===== config.mk =====
export PLATFORM = ihp-sg13g2
export DESIGN_NAME = celera_dac_softstart_seq
export DESIGN_NICKNAME = d
export VERILOG_FILES = /design/src/rtl/celera_dac_softstart_seq.sv
export SDC_FILE = /design/constraint.sdc
export NUM_CORES = 1
export LEC_CHECK = 0
export BUFFER_PORTS_ARGS = -buffer_cell sg13g2_buf_2
export CAP_MARGIN = 10
export CORE_MARGIN = 24
export CORE_UTILIZATION = 54
export CTS_CLUSTER_DIAMETER = 80
export DETAILED_ROUTE_END_ITERATION = 7
export HOLD_SLACK_MARGIN = 0.06
export PLACE_DENSITY_LB_ADDON = 0.1
export SYNTH_ARGS = -nofsm -noshare
export SYNTH_HDL_FRONTEND = slang
export SYNTH_SLANG_ARGS = --single-unit

===== constraint.sdc =====
create_clock -name clk -period 1.3 [get_ports clk]
set_clock_uncertainty 0.05 [all_clocks]
set_input_delay 0.26 -clock clk [delete_from_list [all_inputs] [get_ports clk]]
set_output_delay 0.26 -clock clk [all_outputs]
set_load 0.1 [all_outputs]

===== src/rtl/celera_dac_softstart_seq.sv =====
// Soft-start sequencer for a 6-bit ladder DAC: powers the DAC, then walks the code one LSB per
// settled step toward target. Define CELERA_SS_RAMPDOWN_EN to ramp back to 0 on disable.
module celera_dac_softstart_seq #(
  parameter int unsigned TMO  = 16,
  parameter int unsigned WAKE = 4
) (
  input  logic       clk,
  input  logic       rst,
  input  logic       en,
  input  logic [5:0] target,
  input  logic [7:0] step_div,
  input  logic       ok_dac,
  output logic [5:0] i,
  output logic       strobe_dac,
  output logic       global_dac,
  output logic       busy,
  output logic       done,
  output logic       fault
);

  typedef enum logic [2:0] {
    StIdle,
    StWake,
    StStep,
    StSettle,
    StHold,
    StDone,
    StFault
`ifdef CELERA_SS_RAMPDOWN_EN
    , StRampdn
`endif
  } state_e;

  // The strobe cycle counts toward the settle timeout, so SETTLE itself lasts TMO-1 cycles.
  localparam logic [7:0] WakeLast = 8'(WAKE - 1);
  localparam logic [7:0] TmoLast  = 8'(TMO - 2);

  state_e     state_q;
  logic [7:0] cnt_q;

  logic       run_state;
  logic       step_due;
  logic       up_req;
  logic [5:0] i_up;
  logic       go_up;
`ifdef CELERA_SS_RAMPDOWN_EN
  logic       down_q;
  logic       go_dn;
`else
  logic       go_off;
`endif

  always_comb begin
    up_req    = (i != target);
    i_up      = (i < target) ? i + 6'd1 : i - 6'd1;
    run_state = (state_q == StWake) || (state_q == StStep) || (state_q == StSettle) ||
                (state_q == StHold) || (state_q == StDone);
    step_due  = ((state_q == StWake) && (cnt_q == WakeLast)) ||
                ((state_q == StHold) && (cnt_q == 8'd0)) ||
                ((state_q == StDone) && up_req);
    go_up     = 1'b0;
`ifdef CELERA_SS_RAMPDOWN_EN
    go_dn     = 1'b0;
    // While already ramping down, en only picks the direction at the next step boundary.
    if (run_state && !en && !down_q) begin
      go_dn = 1'b1;
    end else if (step_due) begin
      go_up = en;
      go_dn = !en;
    end
`else
    go_off    = run_state && !en;
    go_up     = step_due && en;
`endif
  end

  always_ff @(posedge clk) begin
    if (rst) begin
      state_q    <= StIdle;
      cnt_q      <= 8'd0;
      i          <= 6'd0;
      strobe_dac <= 1'b0;
      global_dac <= 1'b0;
      busy       <= 1'b0;
      done       <= 1'b0;
      fault      <= 1'b0;
`ifdef CELERA_SS_RAMPDOWN_EN
      down_q     <= 1'b0;
`endif
    end else begin
      strobe_dac <= 1'b0;
`ifdef CELERA_SS_RAMPDOWN_EN
      if (go_dn) begin
        done <= 1'b0;
        if (i == 6'd0) begin
          state_q    <= StIdle;
          global_dac <= 1'b0;
          busy       <= 1'b0;
          down_q     <= 1'b0;
        end else begin
          state_q    <= StRampdn;
          i          <= i - 6'd1;
          strobe_dac <= 1'b1;
          cnt_q      <= 8'd0;
          busy       <= 1'b1;
          down_q     <= 1'b1;
        end
      end
`else
      if (go_off) begin
        state_q    <= StIdle;
        i          <= 6'd0;
        global_dac <= 1'b0;
        busy       <= 1'b0;
        done       <= 1'b0;
      end
`endif
      else if (go_up) begin
        // Code already at target: a strobe-less STEP cycle, then DONE.
        state_q <= StStep;
        cnt_q   <= 8'd0;
        busy    <= 1'b1;
        done    <= 1'b0;
`ifdef CELERA_SS_RAMPDOWN_EN
        down_q  <= 1'b0;
`endif
        if (up_req) begin
          i          <= i_up;
          strobe_dac <= 1'b1;
        end
      end else begin
        case (state_q)
          StIdle: begin
            i          <= 6'd0;
            global_dac <= 1'b0;
            busy       <= 1'b0;
            done       <= 1'b0;
            fault      <= 1'b0;
            cnt_q      <= 8'd0;
            if (en) begin
              state_q    <= StWake;
              global_dac <= 1'b1;
              busy       <= 1'b1;
            end
          end
          StWake: cnt_q <= cnt_q + 8'd1;
          StStep: begin
            if (strobe_dac) begin
              state_q <= StSettle;
            end else begin
              state_q <= StDone;
              done    <= 1'b1;
              busy    <= 1'b0;
            end
          end
          StSettle: begin
            if (ok_dac) begin
              state_q <= StHold;
              cnt_q   <= step_div;
            end else if (cnt_q == TmoLast) begin
              state_q    <= StFault;
              fault      <= 1'b1;
              i          <= 6'd0;
              global_dac <= 1'b0;
              busy       <= 1'b0;
              done       <= 1'b0;
            end else begin
              cnt_q <= cnt_q + 8'd1;
            end
          end
          StHold: cnt_q <= cnt_q - 8'd1;
          StDone: done <= 1'b1;
          StFault: begin
            if (!en) begin
              state_q <= StIdle;
              fault   <= 1'b0;
            end
          end
`ifdef CELERA_SS_RAMPDOWN_EN
          // The down strobe still has to settle; direction is re-chosen at the end of HOLD.
          StRampdn: state_q <= StSettle;
`endif
          default: state_q <= StIdle;
        endcase
      end
    end
  end

endmodule


; Word level (Yosys, flattened, before mapping)
; Index checks and enable logic that the tools add are counted.
[word_totals]
reg_bits = 22
latchBits = 0
ramBits = 0
rom_bits = 0
out_inout_bits = 11
word_cells = 104
n_memories = 0
[classes]
add_sub_neg = 4
n_mul = 0
n_div = 0
n_lt_le_gt_ge = 1
eq_ne = 24
shifts = 0
muxes = 31
bitwise_logic = 3
reduce_logical = 32
[ops]
columns = operator, count
row1 = 8-bit one-hot mux with 4 select lines, 1
row2 = 6-bit 2-to-1 mux, 5
row3 = 8-bit 2-to-1 mux, 3
row4 = 4-bit AND reduction, 6
row5 = 3-bit 2-to-1 mux, 5
row6 = 3-bit one-hot mux with 5 select lines, 1
row7 = 3-bit != test (second input constant), 4
row8 = 6-bit one-hot mux with 2 select lines, 1
row9 = 1-bit 2-to-1 mux, 10
row10 = 2-bit != test (second input constant), 5
row11 = 3-bit equality test (second input constant), 3
row12 = 3-bit OR reduction, 3
row13 = 8-bit by 1-bit adder with 8-bit output (second input constant), 1
row14 = 8-bit by 2-bit equality test with 1-bit output (second input constant), 1
row15 = 8-bit by 4-bit equality test with 1-bit output (second input constant), 1
row16 = 8-bit logical NOT, 1
row17 = 4-bit nonzero test, 2
row18 = 8-bit by 1-bit subtractor with 8-bit output (second input constant), 1
row19 = 6-bit by 1-bit adder with 6-bit output (second input constant), 1
row20 = 3-bit by 2-bit equality test with 1-bit output (second input constant), 2
row21 = 1-bit logical OR, 6
row22 = 6-bit less-than comparator, 1
row23 = 3-bit by 2-bit != test with 1-bit output (second input constant), 2
row24 = 6-bit != test, 1
row25 = other kinds (19), 28

; Logic depth before layout (Yosys ltp)
[depth]
depth_word = 8
depth_mapped = 8

; Least setup slack after synthesis
; OpenSTA, ideal clock, no wires.
[synth_timing]
path_type = reg-to-reg
from = register i[0]
to = register i[1]
arrival_time_ns = 1.551
t_required_ns = 1.127
setup_slack_ns = -0.424
stages_incl_launch_ff = 8
synth_period_minus_slack_ns = 1.724
cell_sequence = dfrbpq_1 -> buf_4 -> xor2_1 -> nor4_2 -> a21oi_1 -> a221oi_1 -> o21ai_1 -> nand3b_1
[synth_via]
elab_chain_len = 6
word_cells_on_any_way = 15
[synth_lines]
columns = element, line_no
row1 = "start, declared", 13  ; output logic [5:0] i,
row2 = "start signal, assigned", 128  ; i <= i_up;
row3 = "parallel branches: the longest is 6 deep, another holds 6-bit by 1-bit subtractor with 6-bit output", --
; Parallel ways; which one is timed is not known. The select of a mux whose other input is x is not followed.
; A chain may end at the register's enable or synchronous reset.

; Worst setup path after layout
[layout_timing]
from = register cnt_q[7]
to = register cnt_q[4]
[layout_via]
elab_chain_len = 7
word_cells_on_any_way = 12
[layout_lines]
columns = element, line_no
row1 = "start, declared", 39  ; logic [7:0] cnt_q;
row2 = "start signal, assigned", 146  ; StWake: cnt_q <= cnt_q + 8'd1;
row3 = "start signal, assigned", 159  ; cnt_q <= step_div;
row4 = "start signal, assigned", 168  ; cnt_q <= cnt_q + 8'd1;
row5 = 8-bit by 2-bit equality test with 1-bit output or 8-bit logical NOT (tied branches), "58, 59"
row6 = 1-bit logical AND (on tied branches), "58, 59"
row7 = 1-bit logical OR, 58  ; step_due = ((state_q == StWake) && (cnt_q == WakeLast)) ||
row8 = 1-bit logical OR, 59  ; ((state_q == StHold) && (cnt_q == 8'd0)) ||
row9 = 1-bit logical AND, 73  ; go_up = step_due && en;
row10 = 4-bit != test (no source line) or 5-bit nonzero test (tied branches), --
row11 = 3-bit AND reduction (no source line), --
; Several ways; a longest one is shown, not always the timed one.

==> flow_metrics.py <==
metrics = {
    "drt": {
        "final_antenna_net_count": 0,
        "drtIter0Drc": 173,
        "vias_per_cell": 5.95,
        "wl_metal2_um": 4640,
        "vias": 2588,
        "routed-wl-metal4_um": 540,
        "drt_wl_total_um": 9060,
        "wl_per_cell_um": 20.8,
        "wl_metal3_um": 3870,
        "drc_errors": 0,
        "firstDrtPassIters": 5,
    },
    "global_routing": {
        "grt_pass1_vias": 2488,
        "grt_use_total": 0.0707,
        "grt_pass1_wl_um": 14500,
        "gr-total-overflow": 0,
        "grt_max_degree": 9,
        "antenna_found_initial": 0,
    },
    "sta": {
        "rsz0062_at_grt": "yes",
        "drv_fanout": 0,
        "fmax_mhz": 700,
        "drv_slew": 0,
        "timing.final.ws_setup_ps": -129,
        "fin_crit_ps": 1430,
        "hold-worst-slack_ps": 233,
        "min_period_over_period": 1.10,
        "worst_slew_pin_slew_ps": 260,
        "slew_headroom": 0.896,
        "fin_setup_tns_ps": -1100,
        "setup_viol": 15,
        "final_hold_viol_count": 0,
    },
    "placed_design": {
        "place_inst": 420,
        "io_buffer_count": 28,
        "preCtsSetupSlack_ps": -225,
        "place_area_um2": 4740,
        "dp_hpwl_um": 7410,
        "gp_congestion": 0.501,
    },
    "synth": {
        "synthesis.area_um2": 3730,
        "yosysTopAreaCell": "dfrbpq_1",
        "ys.flop_type": "dfrbpq_1",
        "synthCells": 294,
        "synth_cell_types": 34,
        "syn_avg_cell_area_um2": 12.7,
        "synth_top_area_frac": 0.289,
        "ys_seq_area_frac": 0.289,
        "synth-seq-cells": 22,
        "yosys_warnings": 1,
        "synth.area.top_cells": "dfrbpq_1 (29%), a21oi_1 (8.3%), nand3_1 (5.6%)",
    },
    "power_and_ir_drop": {
        "powerDensity_nw_per_um2": 294,
        "internal_power_mw": 1.16,
        "p_comb_frac": 0.151,
        "swShare": 0.206,
        "switchingPower_mw": 0.301,
        "leakagePower_nw": 124,
        "pwr-share-seq": 0.640,
        "power_mw": 1.46,
        "p_clk_frac": 0.208,
        "ir_worst_vdd_uv": 3180,
    },
    "worst_setup_path": {
        "cp_max_fo": 6,
        "worstSetupPathType": "flop to flop",
        "worstPathRequired_ps": 1310,
        "endpoint_kind": "flop",
        "crit_buf_inv": 2,
        "worstReg2RegEnd": "cnt_q[4]",
        "worst-r2r-cell-count": 8,
        "max_stage_delay_ps": 220,
        "rrSetupSlack_ps": -130,
        "crit_chain": "nor4_2 > buf_2 > nand4_1 > a221oi_1 > and2_2 > buf_8 > nand2_2 > a21oi_2",
        "cp.depth": 8,
        "crit_family": "simple AND/OR/NAND/NOR gates",
        "worstPathArrival_ps": 1440,
        "cp-startpoint": "cnt_q[7]",
        "r2r-start": "cnt_q[7]",
        "start_kind": "flop",
        "slowest_stage": "a221oi_1",
        "endpoint": "cnt_q[4]",
    },
    "clocking": {
        "cts_root_buffer": "buf_4",
        "clock_latency_ps": 190,
        "clkTransAtPathRegs_ps": 50,
        "cts_tree": "built",
        "cts_sinks": 22,
        "holdBufCountCts": 0,
        "cts_buffers": 5,
        "clock_path_buffers": 2,
        "cts_max_level": 2,
    },
    "floorplanning": {
        "initial_core_util": 0.566,
        "ioPinCount": 29,
        "die-height_um": 131,
        "coreArea_um2": 6590,
        "row_count": 21,
        "tapCellCount": 0,
        "die_area_um2": 17200,
        "die_w_um": 131,
    },
    "hold_path": {
        "hold_class": "input port to flop",
    },
    "cells_and_area": {
        "final_cell_area_um2": 4980,
        "final_common_cell": "buf_1",
        "syn_to_final_growth_pct": 33.5,
        "drive_gt1_frac": 0.193,
        "final_cells": 435,
        "antenna_cells": 0,
        "most-common-layout-cells": "buf_1 (86), buf_2 (41), a21oi_1 (26)",
        "num-nets-final": 453,
        "final_core_utilization": 0.756,
    },
    "status": {
        "violations": "negative setup slack",
        "status": "finished with violations",
    },
    "flow_run": {
        "maxCapViolations": 0,
    },
}
## state kept, by name, summed over array words and instances, names as in the netlist
register,count
busy,1
cnt_q,8
done,1
fault,1
global_dac,1
i,6
state_q,3
strobe_dac,1
## cell usage after synthesis, drive strengths merged (14+ instances only)
library cell / number
buf: 17
nand3: 23
nor3: 18
nand2: 25
inv: 14
o21ai: 21
dfrbpq: 22
a21oi: 35
nor2: 18
nor2b: 14
## worst register-to-register path, stage by stage (launching register included)
cell and delay (ps):
dfrbpq_2 190, nor4_2 140, buf_2 130, nand4_1 150, a221oi_1 220, and2_2 180
buf_8 100, nand2_2 60, a21oi_2 80
## layer usage
metal / part of all wire / GRT usage / vias up
Metal5: 0.00055 / 0 / -
Metal2: 0.51 / 0.178 / 1123
Metal3: 0.43 / 0.112 / 121
Metal4: 0.060 / 0 / 4
Metal1: - / - / 1340
## timing repair
| item | CTS | global route |
|---|---|---|
| gates resized for setup | 16 | 6 |
| cloned | 0 | 0 |
| endpoints found under the setup margin | 18 | 22 |
| setup buffers | 6 | 3 |
| pin swaps | 28 | 6 |
## power by group through the flow
stage	logic (mW)	registers (mW)	clock network (mW)
2_1_floorplan	0.104	0.969	0
3_3_place_gp	0.204	0.948	0
3_5_place_dp	0.209	0.948	0
4_1_cts	0.214	0.936	0.307
5_1_grt	0.243	0.937	0.336
6_report	0.222	0.937	0.305
## worst min path at each step
stage                start       end  slack (ps)  cells after the start
4_1_cts        step_div[7]  cnt_q[7]         230                      3
2_1_floorplan     cnt_q[7]  cnt_q[7]         260                      2
3_3_place_gp          busy      busy         230                      2
3_5_place_dp          busy      busy         240                      2
6_report       step_div[7]  cnt_q[7]         230                      3
5_1_grt        step_div[7]  cnt_q[7]         220                      3
## cell families after synthesis
group	count (synthesis)	synth area share
XOR/XNOR	9	0.0350
buffers and inverters	31	0.0675
AND/OR/NAND/NOR	149	0.370
multiplexers	2	0.0151
flip-flops	22	0.289
AO/OA/AOI/OAI	80	0.222
other	1	0.00194
## area by class of cell
cell class	count	area (um^2)
multi-input combinational	240	2510
fill	333	1610
sequential	22	1090
timing repair buffer	130	1070
tie	22	160
inverter	14	76.2
clock buffer	5	72.6
clock inverter	2	10.9
No activity file was read; power rests on OpenSTA's default activity.
